==> src/rtl/uart_rx_frame_engine.sv <==
// UART receive framer: 2-FF synchroniser, armed flag, majority-vote sampling,
// per-frame data width (5..MAX_DATA_WIDTH), five parity modes, 1 or 2 stop
// bits and break detection. Frames are presented as a one-cycle valid pulse.
module uart_rx_frame_engine #(
    parameter int MAX_DATA_WIDTH = 9,
    parameter int OVERSAMPLE     = 16
) (
    input  logic                      clk_i,
    input  logic                      rst_i,
    input  logic                      ov_tick_i,
    input  logic                      rx_i,
    input  logic [3:0]                data_bits_i,
    input  logic [2:0]                parity_mode_i,
    input  logic                      stop_bits_i,
    output logic [MAX_DATA_WIDTH-1:0] data_o,
    output logic                      data_valid_o,
    output logic                      parity_err_o,
    output logic                      frame_err_o,
    output logic                      break_o,
    output logic                      cfg_err_o,
    output logic                      busy_o
);

    localparam int CW = $clog2(OVERSAMPLE);

    // Sample points inside one bit period; the vote is taken at T_DECIDE.
    localparam logic [CW-1:0] T_SAMPLE_A = CW'(OVERSAMPLE / 2 - 1);
    localparam logic [CW-1:0] T_SAMPLE_B = CW'(OVERSAMPLE / 2);
    localparam logic [CW-1:0] T_DECIDE   = CW'(OVERSAMPLE / 2 + 1);
    localparam logic [CW-1:0] T_LAST     = CW'(OVERSAMPLE - 1);
    localparam logic [3:0]    MAX_BITS   = 4'(MAX_DATA_WIDTH);

    localparam logic [2:0] S_IDLE       = 3'd0;
    localparam logic [2:0] S_START      = 3'd1;
    localparam logic [2:0] S_DATA       = 3'd2;
    localparam logic [2:0] S_PARITY     = 3'd3;
    localparam logic [2:0] S_STOP       = 3'd4;
    localparam logic [2:0] S_BREAK_WAIT = 3'd5;

    localparam logic [2:0] PAR_EVEN  = 3'b000;
    localparam logic [2:0] PAR_ODD   = 3'b001;
    localparam logic [2:0] PAR_MARK  = 3'b011;
    localparam logic [2:0] PAR_SPACE = 3'b100;

    logic                      sync_q1, sync_q2;
    logic [1:0]                fill_q;
    logic                      armed_q;
    logic [2:0]                state_q;
    logic [CW-1:0]             tick_cnt_q;
    logic                      smp_a_q, smp_b_q;
    logic [3:0]                bit_idx_q;
    logic [3:0]                dbits_q;
    logic [2:0]                pmode_q;
    logic                      stop2_q;
    logic [MAX_DATA_WIDTH-1:0] data_q;
    logic                      par_err_q, par_bit_q;
    logic                      frame_err_q, stop1_err_q, stop_idx_q;

    logic rx_s, maj, decide, par_en, exp_par, cfg_bad, start_det;
    logic last_data, final_stop, stop1_zero, frame_err_all, is_break;

    // Decode the latched frame configuration and the current bit vote.
    always_comb begin
        rx_s          = sync_q2;
        maj           = (smp_a_q & smp_b_q) | (smp_a_q & rx_s) | (smp_b_q & rx_s);
        decide        = ov_tick_i && (tick_cnt_q == T_DECIDE);
        par_en        = (pmode_q == PAR_EVEN) || (pmode_q == PAR_ODD) ||
                        (pmode_q == PAR_MARK) || (pmode_q == PAR_SPACE);
        case (pmode_q)
            PAR_EVEN: exp_par = ^data_q;
            PAR_ODD:  exp_par = ~(^data_q);
            PAR_MARK: exp_par = 1'b1;
            default:  exp_par = 1'b0;
        endcase
        cfg_bad       = (data_bits_i < 4'd5) || (data_bits_i > MAX_BITS);
        start_det     = (state_q == S_IDLE) && armed_q && !rx_s && ov_tick_i;
        last_data     = (4'(bit_idx_q + 4'd1) == dbits_q);
        final_stop    = !stop2_q || stop_idx_q;
        stop1_zero    = stop_idx_q ? stop1_err_q : ~maj;
        frame_err_all = frame_err_q | ~maj;
        is_break      = (data_q == '0) && (!par_en || !par_bit_q) && stop1_zero;
    end

    assign busy_o = (state_q != S_IDLE);

    // Synchronise the line and arm once a genuine high has come through.
    always_ff @(posedge clk_i or posedge rst_i) begin
        if (rst_i) begin
            sync_q1 <= 1'b1;
            sync_q2 <= 1'b1;
            fill_q  <= 2'b00;
            armed_q <= 1'b0;
        end else begin
            // NOTE: non-blocking assignments keep every flop sampling the
            // pre-edge value, so the two stages really are two stages.
            sync_q1 <= rx_i;
            sync_q2 <= sync_q1;
            // The synchroniser resets high; wait until its output reflects
            // rx_i before trusting a high, so a line held low through reset
            // never arms the receiver.
            fill_q  <= {fill_q[0], 1'b1};
            if (fill_q[1] && sync_q2)
                armed_q <= 1'b1;
        end
    end

    // Frame FSM: bit timing, vote decisions, shifting and result reporting.
    always_ff @(posedge clk_i or posedge rst_i) begin
        if (rst_i) begin
            state_q      <= S_IDLE;
            tick_cnt_q   <= '0;
            smp_a_q      <= 1'b1;
            smp_b_q      <= 1'b1;
            bit_idx_q    <= '0;
            dbits_q      <= 4'd8;
            pmode_q      <= 3'b010;
            stop2_q      <= 1'b0;
            data_q       <= '0;
            par_err_q    <= 1'b0;
            par_bit_q    <= 1'b0;
            frame_err_q  <= 1'b0;
            stop1_err_q  <= 1'b0;
            stop_idx_q   <= 1'b0;
            data_o       <= '0;
            data_valid_o <= 1'b0;
            parity_err_o <= 1'b0;
            frame_err_o  <= 1'b0;
            break_o      <= 1'b0;
            cfg_err_o    <= 1'b0;
        end else begin
            data_valid_o <= 1'b0;
            parity_err_o <= 1'b0;
            frame_err_o  <= 1'b0;
            break_o      <= 1'b0;

            if (ov_tick_i && (state_q != S_IDLE) && (state_q != S_BREAK_WAIT)) begin
                tick_cnt_q <= (tick_cnt_q == T_LAST) ? '0 : tick_cnt_q + CW'(1);
                if (tick_cnt_q == T_SAMPLE_A) smp_a_q <= rx_s;
                if (tick_cnt_q == T_SAMPLE_B) smp_b_q <= rx_s;
            end

            case (state_q)
                S_IDLE: begin
                    if (start_det) begin
                        state_q     <= S_START;
                        tick_cnt_q  <= '0;
                        dbits_q     <= cfg_bad ? 4'd8 : data_bits_i;
                        cfg_err_o   <= cfg_bad;
                        pmode_q     <= parity_mode_i;
                        stop2_q     <= stop_bits_i;
                        data_q      <= '0;
                        bit_idx_q   <= '0;
                        par_err_q   <= 1'b0;
                        par_bit_q   <= 1'b0;
                        frame_err_q <= 1'b0;
                        stop1_err_q <= 1'b0;
                        stop_idx_q  <= 1'b0;
                    end
                end
                S_START: begin
                    if (decide)
                        state_q <= maj ? S_IDLE : S_DATA;
                end
                S_DATA: begin
                    if (decide) begin
                        data_q    <= data_q | (MAX_DATA_WIDTH'(maj) << bit_idx_q);
                        bit_idx_q <= bit_idx_q + 4'd1;
                        if (last_data)
                            state_q <= par_en ? S_PARITY : S_STOP;
                    end
                end
                S_PARITY: begin
                    if (decide) begin
                        par_bit_q <= maj;
                        par_err_q <= (maj != exp_par);
                        state_q   <= S_STOP;
                    end
                end
                S_STOP: begin
                    if (decide) begin
                        if (!final_stop) begin
                            stop_idx_q  <= 1'b1;
                            stop1_err_q <= ~maj;
                            frame_err_q <= ~maj;
                        end else if (is_break) begin
                            break_o <= 1'b1;
                            state_q <= S_BREAK_WAIT;
                        end else begin
                            data_valid_o <= 1'b1;
                            data_o       <= data_q;
                            parity_err_o <= par_err_q;
                            frame_err_o  <= frame_err_all;
                            state_q      <= stop1_zero ? S_BREAK_WAIT : S_IDLE;
                        end
                    end
                end
                S_BREAK_WAIT: begin
                    if (rx_s)
                        state_q <= S_IDLE;
                end
                default: state_q <= S_IDLE;
            endcase
        end
    end

endmodule

==> config.mk <==
export PLATFORM = ihp-sg13g2
export DESIGN_NAME = uart_rx_frame_engine
export DESIGN_NICKNAME = d
export VERILOG_FILES = /design/src/rtl/uart_rx_frame_engine.sv
export SDC_FILE = /design/constraint.sdc
export NUM_CORES = 1
export LEC_CHECK = 0
export BUFFER_PORTS_ARGS = -buffer_cell sg13g2_buf_4
export CORE_ASPECT_RATIO = 1.5
export CORE_MARGIN = 24
export CORE_UTILIZATION = 55
export CTS_BUF_LIST = sg13g2_buf_16
export DETAILED_ROUTE_END_ITERATION = 7
export GPL_TIMING_DRIVEN = 0
export HOLD_SLACK_MARGIN = 0.08
export PLACE_DENSITY = 0.76
export SLEW_MARGIN = 20
export SYNTH_ARGS = -nofsm -noshare
export SYNTH_HDL_FRONTEND = slang
export SYNTH_SLANG_ARGS = --single-unit
==> constraint.sdc <==
create_clock -name clk_i -period 2 [get_ports clk_i]
set_clock_uncertainty 0.15 [all_clocks]
set_input_delay 0.5 -clock clk_i [delete_from_list [all_inputs] [get_ports clk_i]]
set_output_delay 0.5 -clock clk_i [all_outputs]
set_load 0.03 [all_outputs]
==> ihp-sg13g2_excerpts/config.mk <==
# Excerpt of ihp-sg13g2/config.mk
# The design's config.mk overrides what is set with ?=.
export DONT_USE_CELLS += \
sg13g2_lgcp_1 \
sg13g2_sighold \
sg13g2_slgcp_1 \
sg13g2_dfrbp_2
export CORE_MARGIN ?= 17.5
export PLACE_DENSITY ?= 0.65
export MIN_ROUTING_LAYER    ?= Metal2
export MAX_ROUTING_LAYER    ?= Metal5
==> ihp-sg13g2_excerpts/tech.lef <==
# Excerpt of ihp-sg13g2/lef/sg13g2_tech.lef
LAYER Metal1
  TYPE ROUTING ;
  DIRECTION HORIZONTAL ;
  PITCH 0.42 ;
  WIDTH 0.16 ;
END Metal1
LAYER Metal2
  TYPE ROUTING ;
  DIRECTION VERTICAL ;
  PITCH 0.48 ;
  WIDTH 0.20 ;
END Metal2
LAYER Metal3
  TYPE ROUTING ;
  DIRECTION HORIZONTAL ;
  PITCH 0.42 ;
  WIDTH 0.20 ;
END Metal3
LAYER Metal4
  TYPE ROUTING ;
  DIRECTION VERTICAL ;
  PITCH 0.48 ;
  WIDTH 0.20 ;
END Metal4
LAYER Metal5
  TYPE ROUTING ;
  DIRECTION HORIZONTAL ;
  PITCH 0.42 ;
  WIDTH 0.20 ;
END Metal5
# Excerpt of ihp-sg13g2/lef/sg13g2_stdcell.lef
SITE CoreSite
  CLASS CORE ;
  SIZE 0.48 BY 3.78 ;
END CoreSite
==> ihp-sg13g2_excerpts/setRC.tcl <==
# Excerpt of ihp-sg13g2/setRC.tcl
# Resistance in kohm and capacitance in pF, per um of wire. Final timing uses extracted values instead.
set_layer_rc -layer Metal2 -resistance 2.53519E-03 -capacitance 1.69121E-04
set_layer_rc -layer Metal3 -resistance 1.54329E-03 -capacitance 1.82832E-04
set_layer_rc -layer Metal4 -resistance 6.31424E-04 -capacitance 1.66454E-04
set_layer_rc -layer Metal5 -resistance 6.84051E-04 -capacitance 8.57431E-05
set_wire_rc -signal -resistance 2.07259E-03 -capacitance 1.73072E-04
set_wire_rc -clock -resistance 2.48603E-03 -capacitance 1.44812E-04
==> ihp-sg13g2_excerpts/cells.lib <==
/* An excerpt, not the whole library; the values are those that the flow read. Cells: for some kinds
   of gate, the type with the most instances after synthesis of run 1. It also covers part of the
   worst setup path after synthesis of run 1. Delay tables are given for some arcs of that path, cut
   to the rows and columns near its slews and loads. Of an arc's conditions, only those that set its
   delay on the path are kept. The other tables are samples, cut to their first index points. Other
   cells, attributes and tables are omitted. */
/* ihp-sg13g2/lib/sg13g2_stdcell_typ_1p20V_25C.lib */
library (sg13g2_stdcell_typ_1p20V_25C) {
  delay_model : table_lookup;
  capacitive_load_unit (1,pf);
  leakage_power_unit : "1pW";
  time_unit : "1ns";
  voltage_unit : "1V";
  input_threshold_pct_fall : 50;
  input_threshold_pct_rise : 50;
  nom_temperature : 25;
  nom_voltage : 1.2;
  output_threshold_pct_fall : 50;
  output_threshold_pct_rise : 50;
  slew_lower_threshold_pct_fall : 20;
  slew_lower_threshold_pct_rise : 20;
  slew_upper_threshold_pct_fall : 80;
  slew_upper_threshold_pct_rise : 80;
  operating_conditions (sg13g2_stdcell_typ_1p20V_25C) {
    process : 1;
    temperature : 25;
    voltage : 1.2;
  }
  lu_table_template (TIMING_DELAY_7x7ds1) {
    variable_1 : input_net_transition;
    variable_2 : total_output_net_capacitance;
  }
  power_lut_template (passive_POWER_7x1ds1) {
    variable_1 : input_transition_time;
  }
  cell (sg13g2_and4_1) {
    area : 14.5152;
    pin (X) {
      direction : "output";
      function : "(A*B*C*D)";
      timing () {
        related_pin : "A";
        timing_sense : positive_unate;
        timing_type : combinational;
        cell_rise (TIMING_DELAY_7x7ds1) {
          index_1 ("0.0186, 0.0966");
          index_2 ("0.001, 0.0234, 0.039");
          values ( \
            "0.113783, 0.19665, 0.242218", \
            "0.14386, 0.227413, 0.2729" \
          );
        }
      }
    }
    pin (A) {
      direction : "input";
      capacitance : 0.00236977;
    }
    pin (B) {
      direction : "input";
      capacitance : 0.00249579;
    }
    pin (C) {
      direction : "input";
      capacitance : 0.00249119;
    }
    pin (D) {
      direction : "input";
      capacitance : 0.00249915;
    }
  }
  cell (sg13g2_and4_2) {
    area : 16.3296;
    pin (X) {
      direction : "output";
      function : "(A*B*C*D)";
      timing () {
        related_pin : "C";
        timing_sense : positive_unate;
        timing_type : combinational;
        cell_rise (TIMING_DELAY_7x7ds1) {
          index_1 ("0.0186, 0.0966");
          index_2 ("0.001, 0.0468, 0.078");
          values ( \
            "0.164102, 0.26281, 0.310518", \
            "0.193103, 0.292539, 0.340481" \
          );
        }
      }
    }
    pin (A) {
      direction : "input";
      capacitance : 0.00237367;
    }
    pin (B) {
      direction : "input";
      capacitance : 0.00249258;
    }
    pin (C) {
      direction : "input";
      capacitance : 0.00249039;
    }
    pin (D) {
      direction : "input";
      capacitance : 0.0024971;
    }
  }
  cell (sg13g2_buf_2) {
    area : 9.072;
    pin (X) {
      direction : "output";
      function : "A";
      timing () {
        related_pin : "A";
        timing_sense : positive_unate;
        timing_type : combinational;
        cell_rise (TIMING_DELAY_7x7ds1) {
          index_1 ("0.0186, 0.0966");
          index_2 ("0.001, 0.0468");
          values ( \
            "0.0560683, 0.126202", \
            "0.0935084, 0.164723" \
          );
        }
      }
    }
    pin (A) {
      direction : "input";
      capacitance : 0.00261926;
    }
  }
  cell (sg13g2_buf_8) {
    area : 23.5872;
    pin (X) {
      direction : "output";
      function : "A";
      timing () {
        related_pin : "A";
        timing_sense : positive_unate;
        timing_type : combinational;
        cell_rise (TIMING_DELAY_7x7ds1) {
          index_1 ("0.0186, 0.0966, 0.174");
          index_2 ("0.001, 0.1872, 0.312");
          values ( \
            "0.0558704, 0.128711, 0.172578", \
            "0.0936785, 0.167695, 0.211413", \
            "0.118276, 0.194256, 0.23788" \
          );
        }
      }
    }
    pin (A) {
      direction : "input";
      capacitance : 0.00856578;
    }
  }
  cell (sg13g2_dfrbpq_1) {
    area : 48.9888;
    cell_leakage_power : 510.516;
    pin (Q) {
      direction : "output";
      function : "IQ";
    }
    pin (CLK) {
      direction : "input";
      capacitance : 0.00276968;
      internal_power () {
        rise_power (passive_POWER_7x1ds1) {
          index_1 ("0.0186, 0.0966, 0.174");
          values ( \
            "0.0110468, 0.0106605, 0.0106869" \
          );
        }
      }
    }
    pin (D) {
      direction : "input";
      capacitance : 0.00141962;
    }
    pin (RESET_B) {
      direction : "input";
      capacitance : 0.00508666;
    }
    ff (IQ,IQN) {
      clear : "RESET_B'";
      clocked_on : "CLK";
      next_state : "D";
    }
  }
  cell (sg13g2_mux2_1) {
    area : 18.144;
    pin (X) {
      direction : "output";
      function : "(!S*A0)+(S*A1)";
      timing () {
        related_pin : "S";
        timing_sense : negative_unate;
        timing_type : combinational;
        when : "(A0 * !A1)";
        cell_fall (TIMING_DELAY_7x7ds1) {
          index_1 ("0.0186, 0.0966");
          index_2 ("0.001, 0.0234");
          values ( \
            "0.138607, 0.204684", \
            "0.171992, 0.237997" \
          );
        }
      }
    }
    pin (A0) {
      direction : "input";
      capacitance : 0.00278055;
    }
    pin (A1) {
      direction : "input";
      capacitance : 0.00288461;
    }
    pin (S) {
      direction : "input";
      capacitance : 0.00505031;
    }
  }
  cell (sg13g2_nand2_1) {
    area : 7.2576;
    cell_leakage_power : 81.2456;
    pin (Y) {
      direction : "output";
      function : "!(A*B)";
    }
    pin (A) {
      direction : "input";
      capacitance : 0.00288593;
    }
    pin (B) {
      direction : "input";
      capacitance : 0.00297812;
    }
  }
  cell (sg13g2_nor2_1) {
    area : 7.2576;
    cell_leakage_power : 82.9235;
    pin (Y) {
      direction : "output";
      function : "!(A+B)";
    }
    pin (A) {
      direction : "input";
      capacitance : 0.00304068;
    }
    pin (B) {
      direction : "input";
      capacitance : 0.00291906;
    }
  }
  cell (sg13g2_o21ai_1) {
    area : 9.072;
    cell_leakage_power : 126.64;
    pin (Y) {
      direction : "output";
      function : "!((A1+A2)*B1)";
    }
    pin (A1) {
      direction : "input";
      capacitance : 0.00337155;
    }
    pin (A2) {
      direction : "input";
      capacitance : 0.0033406;
    }
    pin (B1) {
      direction : "input";
      capacitance : 0.00320963;
    }
  }
}
# ---- Word-level counts from Yosys, hierarchy flattened
# Index checks and enable logic that the tools add are counted.
dict set report classes {
  add_sub_neg 2
  magnitude_cmp 2
  eq_ne 24
  shifts 1
  mux 53
  bitwise_logic 10
  n_reduce_logical 35
}
# cell count
set ops {}
lappend ops {{3-bit 2-to-1 mux} 11}
lappend ops {{4-bit 2-to-1 mux} 7}
lappend ops {{1-bit 2-to-1 mux} 24}
lappend ops {{9-bit 2-to-1 mux} 2}
lappend ops {{2-bit != test, second input constant} 9}
lappend ops {{3-bit one-hot mux with 6 select lines} 1}
lappend ops {{9-bit one-hot mux with 2 select lines} 1}
lappend ops {{4-bit == test, second input constant} 3}
lappend ops {{3-bit by 2-bit == test with 1-bit output, second input constant} 3}
lappend ops {{3-bit == test, second input constant} 3}
lappend ops {{1-bit logical AND} 9}
lappend ops {{9-bit zero test} 1}
lappend ops {{9-bit bitwise OR} 1}
lappend ops {{9-bit parity} 1}
lappend ops {{1-bit by 4-bit << shifter with 9-bit output} 1}
lappend ops {{4-bit by 1-bit adder with 4-bit output, second input constant} 2}
lappend ops {{1-bit one-hot mux with 2 select lines} 4}
lappend ops {{4-bit one-hot mux with 2 select lines} 1}
lappend ops {{4-bit AND reduction} 2}
lappend ops {{8-bit AND reduction} 1}
lappend ops {{3-bit by 1-bit == test with 1-bit output, second input constant} 2}
lappend ops {{3-bit zero test} 2}
lappend ops {{1-bit logical OR} 6}
lappend ops {{2-bit AND reduction} 3}
lappend ops {{15 further kinds} 27}
dict set report totals {
  register_bits 53
  input_bits 12
  word_cells 150
}

# ---- Longest topological paths before layout
# Gate-level depths: netlist of run 1.
dict set report depth {
  word_depth 12
  depth_mapped 8
  depth_no_buf 6
}

# ---- Least setup slack after synthesis of run 1
# OpenSTA, ideal clock, no wires.
dict set report synth_timing {
  kind {input port to flip-flop}
  startpoint {input port ov_tick_i}
  endpoint {register data_o[0]}
  t_arrival_ps 1181
  path_slack_ps 546
  stages 5
  path_buffers 2
  cell_sequence {and4_1 buf_2 and4_2 buf_8 mux2_1}
}
dict set report synth_between {
  elab_chain_cells 2
}
# item line
set synth_lines {}
lappend synth_lines {{from (decl)} 10} ;# input logic ov_tick_i,
lappend synth_lines {{1-bit logical AND} 66} ;# decide = ov_tick_i && (tick_cnt_q == T_DECIDE);
lappend synth_lines {{4-bit AND reduction (no line)} n/a}
lappend synth_lines {{to (signal assigned)} 190} ;# data_o <= data_q;
lappend synth_lines {{to (decl)} 15} ;# output logic [MAX_DATA_WIDTH-1:0] data_o,
# Every way passes these cells.
# A chain may end at the register's enable or synchronous reset.

# ---- Worst setup path in the final report of run 1
dict set report layout_timing {
  startpoint {input port ov_tick_i}
  endpoint {register data_q[0]}
}
dict set report layout_between {
  elab_chain_cells 3
}
# item line
set layout_lines {}
lappend layout_lines {{1-bit logical AND, on equally long branches} {66, 76}}
lappend layout_lines {{2-bit != test (no line)} n/a}
lappend layout_lines {{3-bit AND reduction (no line) *} n/a}
lappend layout_lines {{to (signal assigned)} 166} ;# data_q <= data_q | (MAX_DATA_WIDTH'(maj) << bit_idx_q);
lappend layout_lines {{to (decl)} 55} ;# logic [MAX_DATA_WIDTH-1:0] data_q;
# Every way passes the cells marked *; elsewhere a longest branch is shown, timed or not.

# ---- Use of the excerpt's cells after synthesis of run 1
# cell count area_um2
set synth_cell_usage {}
lappend synth_cell_usage {dfrbpq_1 53 2596.4}
lappend synth_cell_usage {o21ai_1 23 208.7}
lappend synth_cell_usage {nor2_1 21 152.4}
lappend synth_cell_usage {nand2_1 20 145.2}
lappend synth_cell_usage {mux2_1 19 344.7}
lappend synth_cell_usage {buf_2 4 36.3}
lappend synth_cell_usage {and4_1 2 29.0}
lappend synth_cell_usage {buf_8 1 23.6}
lappend synth_cell_usage {and4_2 1 16.3}
lappend synth_cell_usage {{types not in the excerpt (26)} 122 1242.8}
lappend synth_cell_usage {{all cells} 266 4795.4}

# ---- Slew, load and delay along the worst setup path after synthesis of run 1
# OpenSTA, ideal clock, no wires.
dict set report synth_launch {
  kind {input port to flip-flop}
  input_arrival_ns 0.5000
}
# cell pins edge_in_out input_slew_ns load_pF arc_delay_ns out_arrival_ns
set synth_arcs {}
lappend synth_arcs {and4_1 {A to X} {rise to rise} 0.0000 0.0027 0.1128 0.6128}
lappend synth_arcs {buf_2 {A to X} {rise to rise} 0.0384 0.0254 0.1032 0.7159}
lappend synth_arcs {and4_2 {C to X} {rise to rise} 0.0630 0.0189 0.2194 0.9352}
lappend synth_arcs {buf_8 {A to X} {rise to rise} 0.0731 0.0420 0.0985 1.0338}
lappend synth_arcs {mux2_1 {S to X} {rise to fall} 0.0364 0.0014 0.1475 1.1812}
dict set report synth_capture {
  t_arrival_ns 1.1812
  t_required_ns 1.7276
  path_slack_ns 0.5464
}

==> flow_summary.ini, run 1 <==
[yosys]
synth.largest_area_cell = dfrbpq_1
synthTopCellsByArea = dfrbpq_1, mux2_1, o21ai_1
syn-num-nets = 278
ys_warn_count = 1
synth_flop_cell = dfrbpq_1
ys_ff_latch = 53
netlist-cell-type-count = 35
synth.most_common_cell = dfrbpq_1
syn-cell-area_um2 = 4795
syn_avg_cell_area_um2 = 18.03
synth.yosys.seq_area_share_pct = 54.14
synthTopCellsByCount = dfrbpq_1, o21ai_1, nor2_1
syn_inst = 266
synth_top_area_share_pct = 54.14

[sta]
setup_viol = 0
period_minus_slack_ns = 1.863
rsz0062_at_grt = no
drv_fanout = 0
relSlewSlack_pct = 83.93
fmax_mhz = 536.8
fin_ws_ns = 0.1370
finalHoldViolCount = 0
maxSlewViolCount = 0
tightest_slew_ns = 0.4030
post-route-period-util_pct = 93.15
setup_tns_ns = 0

[cells_and_area]
finalNonFillerCells = 325
area_delta_synth_final_pct = 20.28
antenna_cells = 0
regArea_um2 = 2596
finish.utilization_pct = 69.38
drive_above_1_share_pct = 14.77
fin_nets = 336
multi_input_area_um2 = 2009
fill_cells = 385
stdcell_area_um2 = 5768

[clock_network]
cts_max_level = 3
cts.sinks = 53
cts_tree = built
clk_pin_slew_ns = 0.02
post_cts_resized = 0
ctsRootBufferMaster = buf_16
numCtsBuffers = 9
insertion_delay_ns = 0.16
clockBufferDepth = 2

[global_routing]
first_global_vias = 2139
grt_first_pass_wirelength_um = 13870
grtUsageTotal_pct = 6.211
grt_max_degree = 9
antenna_found_initial = 0
overflow = 0

[setup_path]
cp-end-kind = register
crit_arrival_ns = 1.75
critPathKind = primary input to register
required_ns = 1.89
cp-start-kind = primary input
cp_max_fo = 8

[floorplan]
initial_core_util_pct = 57.68
placementRows = 29
die_area_um2 = 20170
die_h_um = 162.4
core_area_um2 = 8314
die_x_um = 124.2
pin_count = 27
tap-cell-count = 0

[min_path]
min_path_type = register to register

[place]
io_buffers = 26
place_area_um2 = 5303
globalplace.congestion = 0.4909
dp.cells = 310
dp_hpwl_um = 6539
post-place-ws_ns = -0.01425

[detailed_routing]
totalWireLength_um = 8444
antenna_left = 0
drtIter0Drc = 201
wl_per_cell_um = 25.98
via_count = 2068
routed_via_density = 6.363
drt_pass1_iterations = 4
drc = 0

[run]
maxCapViolations = 0

[power_and_ir_drop]
power.density_nw_per_um2 = 567.8
power.leakage_nw = 199.7
vdd_drop_max_uv = 3088

[status]
status = complete, no violations
-- flip-flops by register name, indices dropped and copies added (netlist names), 2 cells and up --
register / flops
data_o: 9
fill_q: 2
state_q: 3
pmode_q: 3
dbits_q: 4
tick_cnt_q: 4
data_q: 9
bit_idx_q: 4
-- routing by layer --
layer	routed length, um	track usage [%]
Metal5	0	0
Metal4	405	0.2552
Metal3	2945	7.503
Metal2	5092	18.56
-- worst max-delay path, stage by stage --
cell     delay (ns)
buf_4          0.08
nand3_1        0.12
nor4_1         0.20
buf_1          0.18
buf_1          0.23
buf_1          0.17
buf_1          0.19
nor2_1         0.08
-- final timing paths --
check / start / endpoint / slack, ns / cells after the start
setup reg to reg: rx_s$_DFF_PP1_ / data_q[0]$_DFFE_PP0P_ / 0.15 / 8
hold / removal: par_err_q$_DFFE_PP0P_ / parity_err_o$_DFF_PP0_ / 0.12 / 1
max in group asynchronous: rst_i / data_q[3]$_DFFE_PP0P_ / 0.80 / 4
setup / recovery: ov_tick_i / data_q[0]$_DFFE_PP0P_ / 0.14 / 8
min in group asynchronous: rst_i / pmode_q[2]$_DFFE_PP0P_ / 0.59 / 3
hold reg to reg: par_err_q$_DFFE_PP0P_ / parity_err_o$_DFF_PP0_ / 0.12 / 1
-- power breakdown --
group	switching (W)	total [W]	internal, W
logic	0.000326	0.000586	0.000261
clock network	0.000296	0.000954	0.000658
registers	0.0000877	0.00173	0.00165
total	0.000710	0.00328	0.00257
-- final cells by class --
cell class / count / area share, %
clock buffers: 9 / 7.078
clock inverters: 3 / 0.2831
inverters: 12 / 1.132
repair buffers: 47 / 9.500
flip-flops and latches: 53 / 45.01
multi-input cells: 188 / 34.82
plain buffers: 12 / 2.045
tie cells: 1 / 0.1258
-- cell families after synthesis --
family / count (synthesis) / synth area share (%)
AOI/OAI and AO/OA: 51 / 10.52
xor gates and xnor gates: 15 / 4.540
and+or+nand+nor: 103 / 19.64
other: 1 / 0.1513
DFF: 53 / 54.14
muxes: 19 / 7.189
buffers and inverters: 24 / 3.821
-- placed cells by master (no fill, tap or decap), drive strengths merged --
cell type and n:
nor2 22, or2 2, xor2 4, xnor2 11
and2 7, nor2b 10, dlygate4sd3 2, nand2 20
a21o 7, nor3 12, nand4 5, nand3 7
a221oi 2, and4 3, o21ai 23, or4 1
a22oi 2, and3 1, nor4 3, tiehi 1
inv 15, nand2b 6, mux2 19, dfrbpq 53
a21oi 17, nand3b 4, buf 66
-- metrics by stage --
stage | hold WS [ns] | total power, W
finish | 0.1203 | 0.003275
global route | 0.1421 | 0.003412
CTS | 0.1242 | 0.003287
detailed placement | 0.03933 | 0.002319
global placement | 0.03533 | 0.002281
floorplan | 0.03358 | 0.002140
-- timing repair --
action	CTS	global route
hold buffers	2	0
endpoints found under the setup margin	0	2
setup buffers	0	1
hold endpoints to repair	2	0
(Power assumes the default switching activity.)
==> inputs of run 2 (changes only) <==
CAP_MARGIN = 15   (was not set)
CTS_BUF_LIST = not set   (was sg13g2_buf_16)
==> flow_summary.ini, run 2 (synthesis results as in run 1) <==
[status]
status = complete, no violations

[setup_path]
cp_common_cell = buf_1
cp_cell_sequence = buf_1, nand3_1, nor4_1, buf_1, buf_1, buf_1, buf_1, nor2_1
critPathSlowestCell = dfrbpq_1
required_ns = 1.97
cpPeakStageDelay_ns = 0.22
worst-path-buf-inv = 5
cp-end-kind = register
cp_max_fo = 8
crit_arrival_ns = 1.83
critPathKind = register to register
critical-path-top-delay-family = buffers and inverters
cp-start-kind = register

[cells_and_area]
antenna_cells = 0
finalNonFillerCells = 325
stdcell_area_um2 = 5490
biggestRegsByFlops = data_o (9), data_q (9)
fill_cells = 412
layout_commonest_cell = dfrbpq_1
regArea_um2 = 2596
multi_input_area_um2 = 2009
final_cell_mix = dfrbpq_1, buf_4, buf_1, o21ai_1, nor2_1
finish.utilization_pct = 66.04
fin_nets = 336
drive_above_1_share_pct = 14.77
area_delta_synth_final_pct = 14.49

[global_routing]
overflow = 0
grtUsageTotal_pct = 6.141
grt_max_degree = 9
first_global_vias = 2120
grt_first_pass_wirelength_um = 13730
antenna_found_initial = 0

[sta]
period_minus_slack_ns = 1.866
drv_fanout = 0
finalHoldViolCount = 0
rsz0062_at_grt = no
fmax_mhz = 535.9
maxSlewViolCount = 0
setup_tns_ns = 0
setup_viol = 0
tightest_slew_ns = 0.3856
post-route-period-util_pct = 93.30
relSlewSlack_pct = 84.62

[clock_network]
clockBufferDepth = 2
cts_tree = built
cts.sinks = 53
cts_max_level = 3
insertion_delay_ns = 0.24
clk_pin_slew_ns = 0.05
ctsRootBufferMaster = buf_4
numCtsBuffers = 9
post_cts_resized = 0

[detailed_routing]
wl_metal4_um = 314
drtIter0Drc = 177
totalWireLength_um = 8328
wl_metal2_um = 5026
drc = 0
via_count = 2091
drt_pass1_iterations = 4
antenna_left = 0
wl_per_cell_um = 25.62
wl_metal3_um = 2987
routed_via_density = 6.434

[place]
dp_hpwl_um = 6539
io_buffers = 26
place_area_um2 = 5303
globalplace.congestion = 0.4909
dp.cells = 310

[min_path]
min_path_type = register to register

[power_and_ir_drop]
power.leakage_nw = 206.5
power.density_nw_per_um2 = 492.2
p_total_w = 0.002702
vdd_drop_max_uv = 3086

[floorplan]
core_area_um2 = 8314
pin_count = 27
die_area_um2 = 20170
placementRows = 29
tap-cell-count = 0
die_x_um = 124.2
die_h_um = 162.4
initial_core_util_pct = 57.68

[run]
maxCapViolations = 0
-- run 2: cell count changes in the layout (fill, tap and decap cells not counted) --
cell | previous run | this run
buf_16 | 9 | 0
buf_4 | 27 | 36
-- run 2: power breakdown --
| group | switching (W) | internal (W) | total (W) |
|---|---|---|---|
| logic | 0.000325 | 0.000261 | 0.000586 |
| clock network | 0.000223 | 0.000170 | 0.000393 |
| registers | 0.0000861 | 0.00164 | 0.00172 |
-- run 2: area by class of cell --
class                      count  area share [%]
tie                            1          0.1322
timing repair buffer          47           9.980
sequential                    53           47.29
clock inverter                 3          0.2974
clock buffer                   9           2.379
multi-input combinational    188           36.58
buffer                        12           2.148
inverter                      12           1.190
-- run 2: worst paths after layout --
| check | start | end | slack [ns] | cells past startpoint |
|---|---|---|---|---|
| max in group asynchronous | rst_i | data_q[2]$_DFFE_PP0P_ | 0.88 | 4 |
| min in group asynchronous | rst_i | sync_q1$_DFF_PP1_ | 0.51 | 3 |
| max | rx_s$_DFF_PP1_ | data_q[0]$_DFFE_PP0P_ | 0.13 | 8 |
| min reg2reg | par_err_q$_DFFE_PP0P_ | parity_err_o$_DFF_PP0_ | 0.13 | 1 |
| min | par_err_q$_DFFE_PP0P_ | parity_err_o$_DFF_PP0_ | 0.13 | 1 |
| max reg2reg | rx_s$_DFF_PP1_ | data_q[0]$_DFFE_PP0P_ | 0.13 | 8 |
-- run 2: stage by stage --
step	setup slack (ns)	hold slack, ns
detailed placement	-0.01425	0.03933
CTS	0.08003	0.1305
global route	0.001035	0.1496
finish	0.1340	0.1267
global placement	-0.1732	0.03533
floorplan	0.2142	0.03358
-- run 2: layer usage --
metal	track usage, %	vias up	part of all wire [%]
Metal1	-	1074	-
Metal2	18.26	953	60
Metal3	7.555	64	36
Metal4	0.1624	0	3.8
Metal5	0	-	0
-- run 2: what timing repair did --
action | 4_1_cts | 5_1_grt
hold buffers | 2 | 0
setup buffers | 0 | 1
endpoints found under the setup margin | 0 | 7
hold endpoints to repair | 2 | 0
